--- config.mk ---
export PLATFORM = asap7
export DESIGN_NAME = icache_miss_controller
export DESIGN_NICKNAME = d
export VERILOG_FILES = /design/src/rtl/icache_miss_controller.sv
export SDC_FILE = /design/constraint.sdc
export NUM_CORES = 1
export LEC_CHECK = 0
export ABC_AREA = 1
export ABC_CLOCK_PERIOD_IN_PS = 930
export BUFFER_PORTS_ARGS = -buffer_cell BUFx2_ASAP7_75t_R
export CAP_MARGIN = 5
export CORE_MARGIN = 1
export CORE_UTILIZATION = 60
export CORNER = WC
export CTS_CLUSTER_SIZE = 25
export DETAILED_ROUTE_END_ITERATION = 7
export MAX_ROUTING_LAYER = M5
export PLACE_DENSITY_LB_ADDON = 0.12
export SYNTH_ARGS = -nofsm -noshare
export SYNTH_HDL_FRONTEND = slang
export SYNTH_SLANG_ARGS = --single-unit
--- constraint.sdc ---
# times in ps, capacitances in fF
create_clock -name i_clk -period 930 [get_ports i_clk]
set_clock_uncertainty 20 [all_clocks]
set_input_delay 46.5 -clock i_clk [delete_from_list [all_inputs] [get_ports i_clk]]
set_output_delay 46.5 -clock i_clk [all_outputs]
set_load 2 [all_outputs]
--- src/rtl/icache_miss_controller.sv ---
// rtl/icache_miss_controller.sv - instruction-cache line miss tracker and L2 request arbiter
// Optional feature macro: ICACHE_MISS_MERGE_EN (merge misses to a line already outstanding).
module icache_miss_controller #(
   parameter  int STRANDS         = 4,
   parameter  int LINE_ADDR_WIDTH = 26,
   localparam int SW              = (STRANDS > 1) ? $clog2(STRANDS) : 1
) (
   input  logic                       i_clk,
   input  logic                       i_reset,
   input  logic                       i_miss_request,
   input  logic [SW-1:0]              i_miss_strand,
   input  logic [LINE_ADDR_WIDTH-1:0] i_miss_line_addr,
   output logic                       o_load_collision,
   output logic [STRANDS-1:0]         o_load_complete_strands,
   output logic                       o_fill_valid,
   output logic [LINE_ADDR_WIDTH-1:0] o_fill_line_addr,
   output logic                       o_l2_req_valid,
   output logic [LINE_ADDR_WIDTH-1:0] o_l2_req_addr,
   output logic [SW-1:0]              o_l2_req_id,
   input  logic                       i_l2_req_ready,
   input  logic                       i_l2_resp_valid,
   input  logic [SW-1:0]              i_l2_resp_id
);

   localparam logic [1:0] ST_FREE   = 2'd0;
   localparam logic [1:0] ST_WAIT   = 2'd1;
   localparam logic [1:0] ST_ISSUED = 2'd2;

   logic [1:0]                 r_state [STRANDS];
   logic [LINE_ADDR_WIDTH-1:0] r_addr  [STRANDS];
   logic [STRANDS-1:0]         r_mask  [STRANDS];
   logic [SW-1:0]              r_rr_ptr;
   logic                       r_req_valid;
   logic [LINE_ADDR_WIDTH-1:0] r_req_addr;
   logic [SW-1:0]              r_req_id;
   logic                       r_fill_valid;
   logic [LINE_ADDR_WIDTH-1:0] r_fill_addr;
   logic [STRANDS-1:0]         r_fill_strands;

   logic [1:0]                 w_state_n [STRANDS];
   logic [LINE_ADDR_WIDTH-1:0] w_addr_n  [STRANDS];
   logic [STRANDS-1:0]         w_mask_n  [STRANDS];
   logic [STRANDS-1:0]         w_waiting;
   logic [STRANDS-1:0]         w_onehot;
   logic [STRANDS-1:0]         w_merge_vec;
   logic                       w_resp_hit;
   logic                       w_collision;
   logic                       w_illegal;
   logic                       w_miss_take;
   logic                       w_sel_found;
   logic [SW-1:0]              w_sel_idx;
   logic [SW-1:0]              w_rr_idx;
   logic [SW-1:0]              w_ptr_next;

   always_comb begin
      w_waiting = '0;
      for (int e = 0; e < STRANDS; e++) begin
         if (r_state[e] != ST_FREE) begin
            w_waiting = w_waiting | r_mask[e];
         end
      end
   end

   assign w_onehot    = {{(STRANDS-1){1'b0}}, 1'b1} << i_miss_strand;
   assign w_resp_hit  = i_l2_resp_valid && (r_state[i_l2_resp_id] == ST_ISSUED);
   // A miss to the line completing this cycle must retry rather than join the freeing entry.
   assign w_collision = i_miss_request && w_resp_hit &&
                        (i_miss_line_addr == r_addr[i_l2_resp_id]);
   assign w_illegal   = w_waiting[i_miss_strand];
   assign w_miss_take = i_miss_request && !w_collision && !w_illegal;

`ifdef ICACHE_MISS_MERGE_EN
   always_comb begin
      w_merge_vec = '0;
      for (int e = 0; e < STRANDS; e++) begin
         w_merge_vec[e] = (r_state[e] != ST_FREE) && (r_addr[e] == i_miss_line_addr);
      end
   end
`else
   assign w_merge_vec = '0;
`endif

   // Issue, completion and allocation always touch distinct entries.
   always_comb begin
      for (int e = 0; e < STRANDS; e++) begin
         w_state_n[e] = r_state[e];
         w_addr_n[e]  = r_addr[e];
         w_mask_n[e]  = r_mask[e];
      end
      if (r_req_valid && i_l2_req_ready) begin
         w_state_n[r_req_id] = ST_ISSUED;
      end
      if (w_resp_hit) begin
         w_state_n[i_l2_resp_id] = ST_FREE;
         w_mask_n[i_l2_resp_id]  = '0;
      end
      if (w_miss_take) begin
         if (|w_merge_vec) begin
            for (int e = 0; e < STRANDS; e++) begin
               if (w_merge_vec[e]) begin
                  w_mask_n[e] = r_mask[e] | w_onehot;
               end
            end
         end else begin
            w_state_n[i_miss_strand] = ST_WAIT;
            w_addr_n[i_miss_strand]  = i_miss_line_addr;
            w_mask_n[i_miss_strand]  = w_onehot;
         end
      end
   end

   always_comb begin
      w_sel_found = 1'b0;
      w_sel_idx   = '0;
      w_rr_idx    = '0;
      for (int k = 0; k < STRANDS; k++) begin
         w_rr_idx = SW'((int'(r_rr_ptr) + k) % STRANDS);
         if (!w_sel_found && (w_state_n[w_rr_idx] == ST_WAIT)) begin
            w_sel_found = 1'b1;
            w_sel_idx   = w_rr_idx;
         end
      end
      w_ptr_next = (w_sel_idx == SW'(STRANDS - 1)) ? '0 : w_sel_idx + 1'b1;
   end

   always_ff @(posedge i_clk) begin
      if (i_reset) begin
         for (int e = 0; e < STRANDS; e++) begin
            r_state[e] <= ST_FREE;
            r_addr[e]  <= '0;
            r_mask[e]  <= '0;
         end
         r_rr_ptr       <= '0;
         r_req_valid    <= 1'b0;
         r_req_addr     <= '0;
         r_req_id       <= '0;
         r_fill_valid   <= 1'b0;
         r_fill_addr    <= '0;
         r_fill_strands <= '0;
      end else begin
         for (int e = 0; e < STRANDS; e++) begin
            r_state[e] <= w_state_n[e];
            r_addr[e]  <= w_addr_n[e];
            r_mask[e]  <= w_mask_n[e];
         end
         // A presented request holds until accepted; only then is the next one chosen.
         if (!r_req_valid || i_l2_req_ready) begin
            r_req_valid <= w_sel_found;
            if (w_sel_found) begin
               r_req_addr <= w_addr_n[w_sel_idx];
               r_req_id   <= w_sel_idx;
               r_rr_ptr   <= w_ptr_next;
            end
         end
         r_fill_valid   <= w_resp_hit;
         r_fill_strands <= w_resp_hit ? r_mask[i_l2_resp_id] : '0;
         if (w_resp_hit) begin
            r_fill_addr <= r_addr[i_l2_resp_id];
         end
      end
   end

   assign o_load_collision        = w_collision && !i_reset;
   assign o_load_complete_strands = r_fill_strands;
   assign o_fill_valid            = r_fill_valid;
   assign o_fill_line_addr        = r_fill_addr;
   assign o_l2_req_valid          = r_req_valid;
   assign o_l2_req_addr           = r_req_addr;
   assign o_l2_req_id             = r_req_id;

   a_legal_miss: assert property (@(posedge i_clk) disable iff (i_reset)
      i_miss_request |-> !w_illegal);
   a_resp_after_issue: assert property (@(posedge i_clk) disable iff (i_reset)
      i_l2_resp_valid |-> (r_state[i_l2_resp_id] != ST_WAIT));
   c_stale_resp: cover property (@(posedge i_clk) disable iff (i_reset)
      i_l2_resp_valid && (r_state[i_l2_resp_id] == ST_FREE));

endmodule
### Yosys cells after proc, flatten, opt, wreduce, memory -nomap -nowiden

Memory sizes are Yosys's and may differ from the RTL's. A register that Yosys moved wholly into a read port is not among the register bits.
Cells that the tools add are included.
Widths: inputs -> output; s select.

| storage, ports and cells | value |
|---|---|
| output and inout port bits | 61 |
| flip-flop bits (word level) | 58 |
| input port bits | 35 |
| memories | 3 |
| word-level logic and storage cells | 159 |
| bits in writable memories | 128 |

| operators by class | value |
|---|---|
| $lt $le $gt $ge | 12 |
| reductions and logical operators | 27 |
| shift operators | 1 |
| add/subtract/negate cells | 4 |
| equality and inequality tests | 7 |
| bitwise gates (word level) | 34 |
| mux-type cells | 65 |

Memory list:

| memory | words | width | read ports | clocked after memory_dff | wr ports | RTL line | RTL |
|---|---|---|---|---|---|---|---|
| r_addr | 4 | 26 | 5 | 0 | 4 | 30 | `logic [LINE_ADDR_WIDTH-1:0] r_addr [STRANDS];` |
| r_mask | 4 | 4 | 5 | 1 | 4 | 31 | `logic [STRANDS-1:0] r_mask [STRANDS];` |
| r_state | 4 | 2 | 5 | 0 | 4 | 29 | `logic [1:0] r_state [STRANDS];` |

Operators with widths:

| cell | count |
|---|---|
| $mux 26 | 7 |
| $bwmux 104 | 1 |
| $mux 104 | 1 |
| $bmux 26 s2 | 1 |
| $demux 26 s2 | 1 |
| $mux 2 | 20 |
| $mux 4 | 10 |
| $mux 16 | 2 |
| $eq 26x26->1 | 1 |
| $ge 3x3->1 const B | 8 |
| $mux 8 | 3 |
| $not 2->3 | 8 |
| $or 4x4->4 | 5 |
| $and 16x16->16 | 1 |
| $bmux 2 s2 | 4 |
| $bwmux 16 | 1 |
| $demux 4 s2 | 2 |
| $not 16->16 | 1 |
| $logic_and 1x1->1 | 13 |
| $demux 2 s2 | 3 |
| $or 1x1->1 | 12 |
| $lt 3x1->1 const B | 3 |
| $and 4x4->4 | 2 |
| $and 8x8->8 | 1 |
| other kinds (16) | 39 |

### Longest topological paths before layout

Gate-level depths: netlist of run 1.
An unclocked memory read counts as a cell.

| depth | value |
|---|---|
| depth after elaboration | 32 |
| gate-level depth with buffers | 27 |
| gate-level depth less buffers | 24 |

### Worst setup path before layout of run 1

Ideal clock, no wire load.

| path | value |
|---|---|
| kind | input port to flip-flop |
| from | input i_l2_resp_id[1] |
| to | register r_req_addr[13] (netlist: o_l2_req_addr[13]) |
| cell stages on the path | 25 |
| path buffers | 5 |
| required time | 880.1 ps |
| library setup time | 29.9 ps |
| slack | 128.1 ps |
| arrival time | 752.0 ps |
| path through | BUFx6f > INVx8 > BUFx12f > BUFx6f > OAI21x1 > NAND2x1 > AOI21x1 > NAND2x1 > NOR2x1 > NAND3x1 > OAI21x1 > BUFx6f > OAI21x1 > AOI21x1 > NOR2x2 > INVx1 > AND2x2 > OAI21x1 > INVx2 > NAND2x2 > NAND2x2 > BUFx12f > AOI21x1 > AOI21x1 > AOI21x1 |

| on the way | value |
|---|---|
| cells in the longest elaborated chain, start to end | 28 |
| elaborated cells on any way between the ends | 58 |
| those cells by class | order compare: 2; eq/ne: 6; mux: 28; bitwise: 6; reduce/logical: 14; memory: 2 |

Ends and longest elaborated chain:

| what | RTL line | RTL |
|---|---|---|
| start, declared | 22 | `input logic [SW-1:0] i_l2_resp_id` |
| $not 2->3 (not written as such) | 94 | `w_state_n[i_l2_resp_id] = ST_FREE;` |
| $ge 3x3->1 (not written as such) / $lt 3x1->1 (equally long branches) | 94 |  |
| $logic_and 1x1->1 (not written as such) | 94 |  |
| $mux 2 (not written as such) | 94 |  |
| $demux 2 s2 | 94 |  |
| $not 8->8 (no source line) | - |  |
| $and 8x8->8 (no source line) | - |  |
| $mux 8 | 93 | `if (w_resp_hit) begin` |
| (+11 left out) | - |  |
| $logic_and 1x1->1 | 118 | `if (!w_sel_found && (w_state_n[w_rr_idx] == ST_WAIT)) begin` |
| $mux 1 | 118 |  |
| $logic_not 1->1 | 118 |  |
| $logic_and 1x1->1 | 118 |  |
| $mux 2 | 118 |  |
| $not 2->3 (not written as such) | 150 | `r_req_addr <= w_addr_n[w_sel_idx];` |
| $bmux 26 s2 | 150 |  |
| $mux 26 (not written as such) (2 in series) | 150 |  |
| end signal, assigned | 150 |  |
| end, declared | 34 | `logic [LINE_ADDR_WIDTH-1:0] r_req_addr;` |

Parallel ways exist; a longest one is shown, timed or not. The select of a mux whose other input is x is not followed.
A chain may end at the register's enable or synchronous reset.

==> results.sh, run 1 <==
export IMPL_drive_gt1_share_pct=22.5
export IMPL_synthDistinctLibCells=32
export IMPL_routed_wl_um=4310
export IMPL_holdPathStages=6
export IMPL_maxSlewViolCount=0
export IMPL_synth_comb_area_leader="simple AND/OR/NAND/NOR gates"
export IMPL_r2r_slack_ps=45
export IMPL_io_buffers=95
export IMPL_synth_compound_area_share_pct=25.8
export IMPL_cts_num_sinks=190
export IMPL_synth_simple_gate_area_share_pct=33.8
export IMPL_wl_m3_um=2060
export IMPL_required_ps=1013
export IMPL_setup_viol=0
export IMPL_post_route_period_util_pct=95.2
export IMPL_instances_no_fill=1938
export IMPL_async_flop_share_pct=0
export IMPL_wl_per_cell_um=2.22
export IMPL_cts_tree="built"
export IMPL_p_leak_nw=2490
export IMPL_whs_ps=5.10
export IMPL_gr_total_overflow=0
export IMPL_crit_family="simple AND/OR/NAND/NOR gates"
export IMPL_critPathMaxStageDelay_ps=93
export IMPL_drt_initial_drc_count=235
export IMPL_yosys_area_top_type="DFFHQNx1"
export IMPL_clock_fmax_ghz=1.13
export IMPL_ir_worst_vdd_mv=2.47
export IMPL_die_x_um=19.9
export IMPL_tightest_slew_ps=225
export IMPL_clockBufferDepth=2
export IMPL_start_kind="flop"
export IMPL_dp_hpwl_um=3170
export IMPL_viasPerCell=7.24
export IMPL_antenna_cells=0
export IMPL_m2Wirelength_um=1670
export IMPL_initial_core_util_pct=61.4
export IMPL_ctsResizeCount=0
export IMPL_yosysSeqAreaShare_pct=28.8
export IMPL_powerDensity_nw_per_um2=4020
export IMPL_rows=65
export IMPL_gp_congestion=0.684
export IMPL_syn_inst=1686
export IMPL_worst_setup_path_end_kind="flop"
export IMPL_pin_count=96
export IMPL_arrival_ps=968
export IMPL_die_area_um2=396
export IMPL_path_common_cell="NOR2x1"
export IMPL_vias=14000
export IMPL_timing_rr_start="r_addr[2][2]"
export IMPL_synth_top_area_share_pct=28.8
export IMPL_die_h_um=19.9
export IMPL_status="finished clean"
export IMPL_ys_top_cells_by_area="DFFHQNx1 29%, NOR2x1 14%, NAND2x1 8.3%"
export IMPL_final_setup_tns_ps=0
export IMPL_path_max_fanout=14
export IMPL_nets=1833
export IMPL_r2r_cells=22
export IMPL_dp_cells=1859
export IMPL_maxSlewHeadroom_pct=29.8
export IMPL_core_area_um2=313
export IMPL_fin_util_pct=66.0
export IMPL_min_from="i_l2_resp_valid"
export IMPL_crit_type="flop to flop"
export IMPL_ant_nets=0
export IMPL_cpMaxStageDelayCell="DFFHQNx1"
export IMPL_drc=0
export IMPL_yosysMostFrequentCell="NOR2x1"
export IMPL_insertion_delay_ps=130
export IMPL_rsz0062_at_grt="no"
export IMPL_root_buffer="BUFx4"
export IMPL_synth_xor_area_share_pct=0
export IMPL_crit_chain="NOR2x1 -> INVx1 -> AOI21x1 -> OAI21x1 -> NAND2x1 -> NOR2x1 -> NAND2x1 -> NOR2x1 -> NAND2x1 -> OAI21x1 -> OAI21x1 -> AOI21x1 -> NOR2x2 -> NOR2x1 -> INVx1 -> NOR2x1 -> NAND2x1 -> AND2x4 -> BUFx5 -> INVx1 -> AO21x1 -> AOI21x1"
export IMPL_hold_viol=0
export IMPL_hp_class="input port to flop"
export IMPL_groute_usage_overall_pct=17.6
export IMPL_hold_end="o_fill_valid"
export IMPL_route_m4_wl_um=505
export IMPL_grt_start_max_net_pins=58
export IMPL_ys_warnings_count=1
export IMPL_cap_violations=0
export IMPL_avgSynthCellArea_um2=0.114
export IMPL_post_cts_setup_buffers=0
export IMPL_finalCriticalPeriod_ps=885
export IMPL_r2r_end="o_l2_req_addr[4]"
export IMPL_path_clk_slew_ps=26
export IMPL_synthTopCellsByCount="298 x NOR2x1, 238 x INVx1, 190 x DFFHQNx1, 183 x NAND2x1, 136 x AOI21x1"
export IMPL_numCtsBuffers=17
export IMPL_grt_pass1_vias=12700
export IMPL_dr_pass1_iters=4
export IMPL_synthFlopType="DFFHQNx1"
export IMPL_netlist_area_um2=192
export IMPL_grt_first_pass_wirelength_um=6680
export IMPL_path_buf_inv=4
export IMPL_synth_adder_area_share_pct=0
export IMPL_synth_seq_cells=190
export IMPL_synthToLayoutAreaGrowth_pct=7.48
export IMPL_h_tree_depth=4
export IMPL_synth_nets=1721
-- metrics by stage --
step / total power [W] / instance area, um2 / worst slack, ps
finish: 0.000829 / 206 / 45.1
global route: 0.000857 / 206 / 3.08
CTS: 0.000828 / 206 / 53.8
detailed placement: 0.000680 / 198 / -14.1
global placement: 0.000678 / 198 / -0.211
floorplan: 0.000612 / 192 / 128
-- repair_timing --
action,in CTS,in global routing
setup endpoints to repair,0,0
hold endpoints to repair,101,0
hold buffers,50,0
-- routing by layer --
| metal | up-vias | global-route usage [%] | share of wire, % |
|---|---|---|---|
| M1 | 5525 | - | - |
| M2 | 7597 | 32.7 | 39 |
| M3 | 835 | 27.1 | 48 |
| M4 | 82 | 3.73 | 12 |
| M5 | 0 | 2.31 | 1.7 |
| M6 | 0 | - | 0 |
| M7 | - | - | 0 |
-- flip-flops by register name (all words and copies together) (netlist names) --
name	count
r_state	8
o_l2_req_id	2
r_mask	16
r_rr_ptr	2
o_l2_req_addr	26
o_fill_valid	1
o_l2_req_valid	1
o_load_complete_strands	4
r_addr	104
o_fill_line_addr	26
-- where the power goes --
| part | switching, W | internal, W |
|---|---|---|
| registers | 0.0000127 | 0.000223 |
| clock network | 0.0000675 | 0.0000818 |
| logic | 0.000285 | 0.000156 |
| total | 0.000366 | 0.000461 |
-- logic make-up (layout without fill, tap and decap cells) --
logic type,count (synthesis),in the layout
and+or+nand+nor,683,683
AOI/OAI and AO/OA,453,453
buffers and inverters,360,482
DFF,190,190
-- tightest hold or removal path, stage by stage --
cell     delay [ps]
BUFx2            23
INVx1            12
AOI21x1          12
NAND2x1          18
NOR2x2           20
AND3x1           38
-- final cells by class --
cell class                 instances  area, um2
clock inverter                     3      0.277
sequential                       190       55.4
inverter                         246       11.1
timing repair buffer             207       16.9
tap                              130       3.79
multi-input combinational       1136        114
clock buffer                      26       4.69
fill                            1826        106
-- worst max-delay path by stage --
| stage | from | to | slack (ps) | depth (start not counted) |
|---|---|---|---|---|
| after floorplan | i_l2_resp_id[1] | o_l2_req_addr[13] | 128 | 25 |
| after global placement | i_l2_resp_id[0] | o_l2_req_addr[10] | -0.2 | 25 |
| after detailed placement | i_l2_resp_id[0] | o_l2_req_addr[11] | -14 | 26 |
| after CTS | r_addr[1][24] | o_l2_req_addr[11] | 54 | 24 |
| after global routing | r_addr[3][24] | o_l2_req_addr[11] | 3 | 24 |
| final | r_addr[2][2] | o_l2_req_addr[4] | 45 | 22 |
-- cells in the final DEF (no fill, tap or decap), types with 19 or more instances in the layout --
cell,n
AND2x2,66
AO21x1,125
INVx1,236
DFFHQNx1,190
NOR2x1,298
OAI21x1,113
AOI21x1,136
NOR2x2,29
AND3x1,31
NAND2x1,183
NAND3x1,33
BUFx6f,19
BUFx2,178
OA21x2,33
Power figures use the tool's default switching activity.
==> run 2: changes to the inputs <==
ABC_AREA = default   (was 1)
HOLD_SLACK_MARGIN = 2.0   (was default)
==> results.sh, run 2 <==
export IMPL_crit_family="simple AND/OR/NAND/NOR gates"
export IMPL_clockBufferDepth=2
export IMPL_dr_pass1_iters=4
export IMPL_setup_ws_ps=35.0
export IMPL_hp_class="input port to flop"
export IMPL_synth_nets=1453
export IMPL_root_buffer="BUFx4"
export IMPL_start_kind="flop"
export IMPL_gp_congestion=0.697
export IMPL_synthTopCellsByCount="190 x DFFHQNx1, 128 x NAND2x1, 125 x INVx1, 123 x BUFx2, 116 x AO21x1"
export IMPL_holdPathStages=5
export IMPL_place_ws_ps=-6.82
export IMPL_crit_chain="AND2x2 -> AO211x2 -> OA211x2 -> OR5x1 -> OR4x1 -> OR4x1 -> OA211x2 -> BUFx2 -> NOR3x1 -> AOI211x1 -> AND3x1 -> OA211x2 -> OR3x1"
export IMPL_tightest_slew_ps=244
export IMPL_path_clk_slew_ps=28
export IMPL_maxSlewViolCount=0
export IMPL_crit_type="flop to flop"
export IMPL_synthDistinctLibCells=35
export IMPL_wl_per_cell_um=2.57
export IMPL_drt_initial_drc_count=455
export IMPL_final_setup_tns_ps=0
export IMPL_drive_gt1_share_pct=38.7
export IMPL_dp_hpwl_um=3060
export IMPL_clock_fmax_ghz=1.12
export IMPL_synthToLayoutAreaGrowth_pct=10.9
export IMPL_setup_viol=0
export IMPL_dp_cells=1570
export IMPL_path_buf_inv=1
export IMPL_pin_count=96
export IMPL_grt_pass1_vias=11800
export IMPL_synthFlopType="DFFHQNx1"
export IMPL_worst_setup_path_end_kind="flop"
export IMPL_ctsResizeCount=0
export IMPL_ys_warnings_count=1
export IMPL_hold_viol=0
export IMPL_antenna_cells=0
export IMPL_final_common_cell="BUFx2"
export IMPL_rows=62
export IMPL_h_tree_depth=4
export IMPL_powerDensity_nw_per_um2=2890
export IMPL_synth_seq_cells=190
export IMPL_r2r_cells=13
export IMPL_required_ps=1032
export IMPL_syn_inst=1418
export IMPL_grt_first_pass_wirelength_um=6500
export IMPL_numCtsBuffers=17
export IMPL_critPathMaxStageDelay_ps=91
export IMPL_post_route_period_util_pct=96.2
export IMPL_insertion_delay_ps=133
export IMPL_layout_common_cells="205 x BUFx2, 190 x DFFHQNx1, 128 x NAND2x1"
export IMPL_vias=13500
export IMPL_viasPerCell=8.05
export IMPL_largest_register_ff_count=104
export IMPL_whs_ps=6.79
export IMPL_yosysSeqAreaShare_pct=32.4
export IMPL_regMostFlops="r_addr"
export IMPL_avgSynthCellArea_um2=0.121
export IMPL_synth_top_area_share_pct=32.4
export IMPL_grt_start_max_net_pins=47
export IMPL_p_total_w=0.000549
export IMPL_p_leak_nw=2370
export IMPL_status="finished clean"
export IMPL_rsz0062_at_grt="no"
export IMPL_cpMaxStageDelayCell="DFFHQNx1"
export IMPL_min_from="i_miss_line_addr[0]"
export IMPL_seqCellArea_um2=55.4
export IMPL_nFillCells=1564
export IMPL_timing_rr_start="r_addr[3][21]"
export IMPL_maxSlewHeadroom_pct=23.6
export IMPL_cts_tree="built"
export IMPL_multi_input_area_um2=99.4
export IMPL_ant_nets=0
export IMPL_path_max_fanout=11
export IMPL_post_cts_setup_buffers=0
export IMPL_async_flop_share_pct=0
export IMPL_yosys_area_top_type="DFFHQNx1"
export IMPL_die_area_um2=357
export IMPL_die_x_um=18.9
export IMPL_crit_start="r_addr[3][21]"
export IMPL_instances_no_fill=1676
export IMPL_die_h_um=18.9
export IMPL_nets=1574
export IMPL_path_common_cell="OA211x2"
export IMPL_cap_violations=0
export IMPL_yosysMostFrequentCell="DFFHQNx1"
export IMPL_netlist_area_um2=171
export IMPL_ys_top_cells_by_area="DFFHQNx1 32%, NAND2x1 6.5%, OA211x2 6.2%"
export IMPL_crit_cells=13
export IMPL_ir_worst_vdd_mv=1.65
export IMPL_cts_num_sinks=190
export IMPL_routed_wl_um=4300
export IMPL_io_buffers=95
export IMPL_groute_usage_overall_pct=18.8
export IMPL_drc=0
export IMPL_initial_core_util_pct=60.7
export IMPL_finalCriticalPeriod_ps=895
export IMPL_core_area_um2=282
export IMPL_arrival_ps=997
export IMPL_gr_total_overflow=0
run 2: metal layers:
metal | wire (um) | up-vias | GRT usage (%)
M1 | - | 5114 | -
M2 | 1640 | 7343 | 34.7
M5 | 79 | 0 | 2.86
M3 | 2090 | 950 | 29.0
M7 | 0 | - | -
M4 | 494 | 81 | 3.46
M6 | 0 | 0 | -
run 2: worst reg2reg max path, stage delays in order, from the launching register on:
cell,delay [ps]
DFFHQNx1,91
AND2x2,43
AO211x2,39
OA211x2,62
OR5x1,74
OR4x1,65
OR4x1,65
OA211x2,71
BUFx2,57
NOR3x1,45
AOI211x1,41
AND3x1,79
OA211x2,88
OR3x1,47
run 2: power by group:
group	total, W	internal [W]	switching (W)
clock	0.000179	0.000104	0.0000748
combinational	0.000152	0.0000713	0.0000789
sequential	0.000218	0.000210	0.00000754
run 2: area by class of cell:
class | instances | share of cell area (%)
repair buffers | 242 | 10.2
clock inverters | 7 | 0.446
well taps | 124 | 1.91
clock buffers | 25 | 2.97
inverters | 126 | 2.94
flip-flops and latches | 190 | 29.2
multi-input cells | 962 | 52.4
run 2: path summary, 6_finish.rpt:
check                    endpoint  slack, ps
min reg2reg  o_fill_line_addr[14]         67
min                  r_addr[0][0]          7
max reg2reg     o_l2_req_addr[13]         35
max             o_l2_req_addr[13]         35
run 2: cells by family after synthesis:
group / synth area share [%]
compound gates: 29.6
flops: 32.4
simple gates: 27.8
buf+inv: 9.59
xor+xnor: 0.664
run 2: timing repair:
action / in CTS / in global routing
endpoints found under the setup margin: 0 / 0
hold buffers: 69 / 5
hold endpoints to repair: 106 / 6
run 2: per-stage QoR:
stage	instance area (um2)	util, %
2_1_floorplan	171	-
3_3_place_gp	178	63.1
3_5_place_dp	178	63.1
4_1_cts	189	67.2
5_1_grt	190	67.3
6_report	190	67.3
==> run 3: changes to the inputs <==
ABC_CLOCK_PERIOD_IN_PS = 805   (was 930)
CORE_UTILIZATION = 55   (was 60)
clock period = 805 ps   (was 930 ps; I/O delays follow)
==> results.sh, run 3 (same netlist as run 2, synthesis figures left out) <==
export IMPL_root_buffer="BUFx4"
export IMPL_grt_start_max_net_pins=42
export IMPL_core_area_um2=309
export IMPL_path_clk_slew_ps=25
export IMPL_drt_initial_drc_count=399
export IMPL_min_from="i_miss_line_addr[13]"
export IMPL_clock_fmax_ghz=1.21
export IMPL_clockBufferDepth=2
export IMPL_status="complete, but fails checks"
export IMPL_m2Wirelength_um=1750
export IMPL_gp_congestion=0.701
export IMPL_rows=65
export IMPL_hold_viol=0
export IMPL_powerDensity_nw_per_um2=3190
export IMPL_cap_violations=0
export IMPL_viasPerCell=7.69
export IMPL_regMostFlops="r_addr"
export IMPL_maxSlewHeadroom_pct=35.3
export IMPL_routed_top_layer="M5"
export IMPL_numCtsBuffers=17
export IMPL_start_kind="flop"
export IMPL_layout_common_cells="352 x BUFx2, 190 x DFFHQNx1, 128 x NAND2x1"
export IMPL_cts_tree="built"
export IMPL_failed_checks="negative setup slack"
export IMPL_timing_rr_start="r_addr[1][24]"
export IMPL_h_tree_depth=4
export IMPL_drive_gt1_share_pct=45.0
export IMPL_dr_pass1_iters=4
export IMPL_largest_register_ff_count=104
export IMPL_maxSlewViolCount=0
export IMPL_wl_per_cell_um=2.47
export IMPL_dp_cells=1761
export IMPL_required_ps=908
export IMPL_p_total_w=0.000649
export IMPL_fin_area_um2=204
export IMPL_cts_num_sinks=190
export IMPL_place_ws_ps=-90.9
export IMPL_seqCellArea_um2=55.4
export IMPL_postPlaceCellArea_um2=192
export IMPL_grt_first_pass_wirelength_um=6860
export IMPL_grt_pass1_vias=12700
export IMPL_instances_no_fill=1853
export IMPL_p_leak_nw=2650
export IMPL_route_m4_wl_um=559
export IMPL_hp_class="input port to flop"
export IMPL_io_buffers=95
export IMPL_multi_input_area_um2=99.7
export IMPL_drc=0
export IMPL_nFillCells=1771
export IMPL_gr_total_overflow=0
export IMPL_die_x_um=19.6
export IMPL_arrival_ps=930
export IMPL_dp_hpwl_um=3410
export IMPL_die_h_um=19.6
export IMPL_final_common_cell="BUFx2"
export IMPL_groute_usage_overall_pct=18.6
export IMPL_setup_viol=28
export IMPL_rsz0062_at_grt="yes"
export IMPL_synthToLayoutAreaGrowth_pct=19.0
export IMPL_tightest_slew_ps=207
export IMPL_r2r_end="o_l2_req_addr[22]"
export IMPL_worst_setup_path_end_kind="flop"
export IMPL_die_area_um2=386
export IMPL_setup_ws_ps=-21.8
export IMPL_ir_worst_vdd_mv=1.33
export IMPL_nets=1747
export IMPL_post_route_period_util_pct=103
export IMPL_finalCriticalPeriod_ps=827
export IMPL_path_max_fanout=18
export IMPL_hold_end="r_addr[0][13]"
export IMPL_whs_ps=6.20
export IMPL_routed_wl_um=4580
export IMPL_ant_nets=0
export IMPL_holdPathStages=6
export IMPL_r2r_slack_ps=-22
export IMPL_r2r_cells=14
export IMPL_antenna_cells=0
export IMPL_vias=14200
export IMPL_pin_count=96
export IMPL_insertion_delay_ps=131
export IMPL_wl_m3_um=2190
export IMPL_crit_type="flop to flop"
export IMPL_initial_core_util_pct=55.4
[run 3: stage by stage]
stage	TNS (ps)	util, %
2_1_floorplan	0	-
3_3_place_gp	-2106	62.2
3_5_place_dp	-2474	62.2
4_1_cts	-168	65.8
5_1_grt	-802	66.0
6_report	-409	66.0
[run 3: routing by layer]
metal / vias to the layer above / GRT usage (%)
M2: 7686 / 34.6
M1: 5462 / -
M7: - / -
M5: 0 / 2.59
M3: 1006 / 28.8
M6: 0 / -
M4: 91 / 3.25
[run 3: report_power, final]
part | internal, W | leakage [nW] | switching [W]
registers | 0.000243 | 499 | 0.00000833
clock network | 0.000124 | 129 | 0.0000803
logic | 0.0000945 | 2020 | 0.0000968
[run 3: repair_timing]
| item | 4_1_cts | 5_1_grt |
|---|---|---|
| pin swaps | 22 | 6 |
| gates cloned | 2 | 0 |
| endpoints found under the setup margin | 27 | 33 |
| setup buffers | 6 | 4 |
| hold endpoints to repair | 99 | 1 |
| hold buffers | 49 | 1 |
| gates resized for setup | 22 | 5 |
[run 3: cell type report]
type | instances | share of cell area (%)
multi-input combinational | 963 | 48.9
sequential | 190 | 27.2
inverter | 126 | 2.74
tap | 130 | 1.86
timing repair buffer | 414 | 16.2
clock buffer | 27 | 2.92
clock inverter | 3 | 0.143
[run 3: worst max-delay path, cell delays in order (launching register included)]
cell      delay [ps]
DFFHQNx1          89
AND2x4            38
AO21x1            36
BUFx2             36
AND3x1            28
OR5x1             64
OR4x1             62
OR5x1             76
OAI21x1           38
AO221x1           59
AND4x2            86
NOR2x1            38
BUFx6f            45
OA211x2           54
OR3x1             45
[run 3: how the worst max path moves through the flow]
stage / cells after the start / end / start
detailed placement: 17 / o_l2_req_addr[22] / i_l2_resp_id[0]
finish: 14 / o_l2_req_addr[22] / r_addr[1][24]
global route: 14 / o_l2_req_addr[1] / r_addr[1][24]
global placement: 17 / o_l2_req_addr[16] / i_l2_resp_id[0]
CTS: 14 / o_l2_req_addr[2] / r_addr[1][24]
floorplan: 17 / o_l2_req_id[1] / i_l2_resp_id[0]
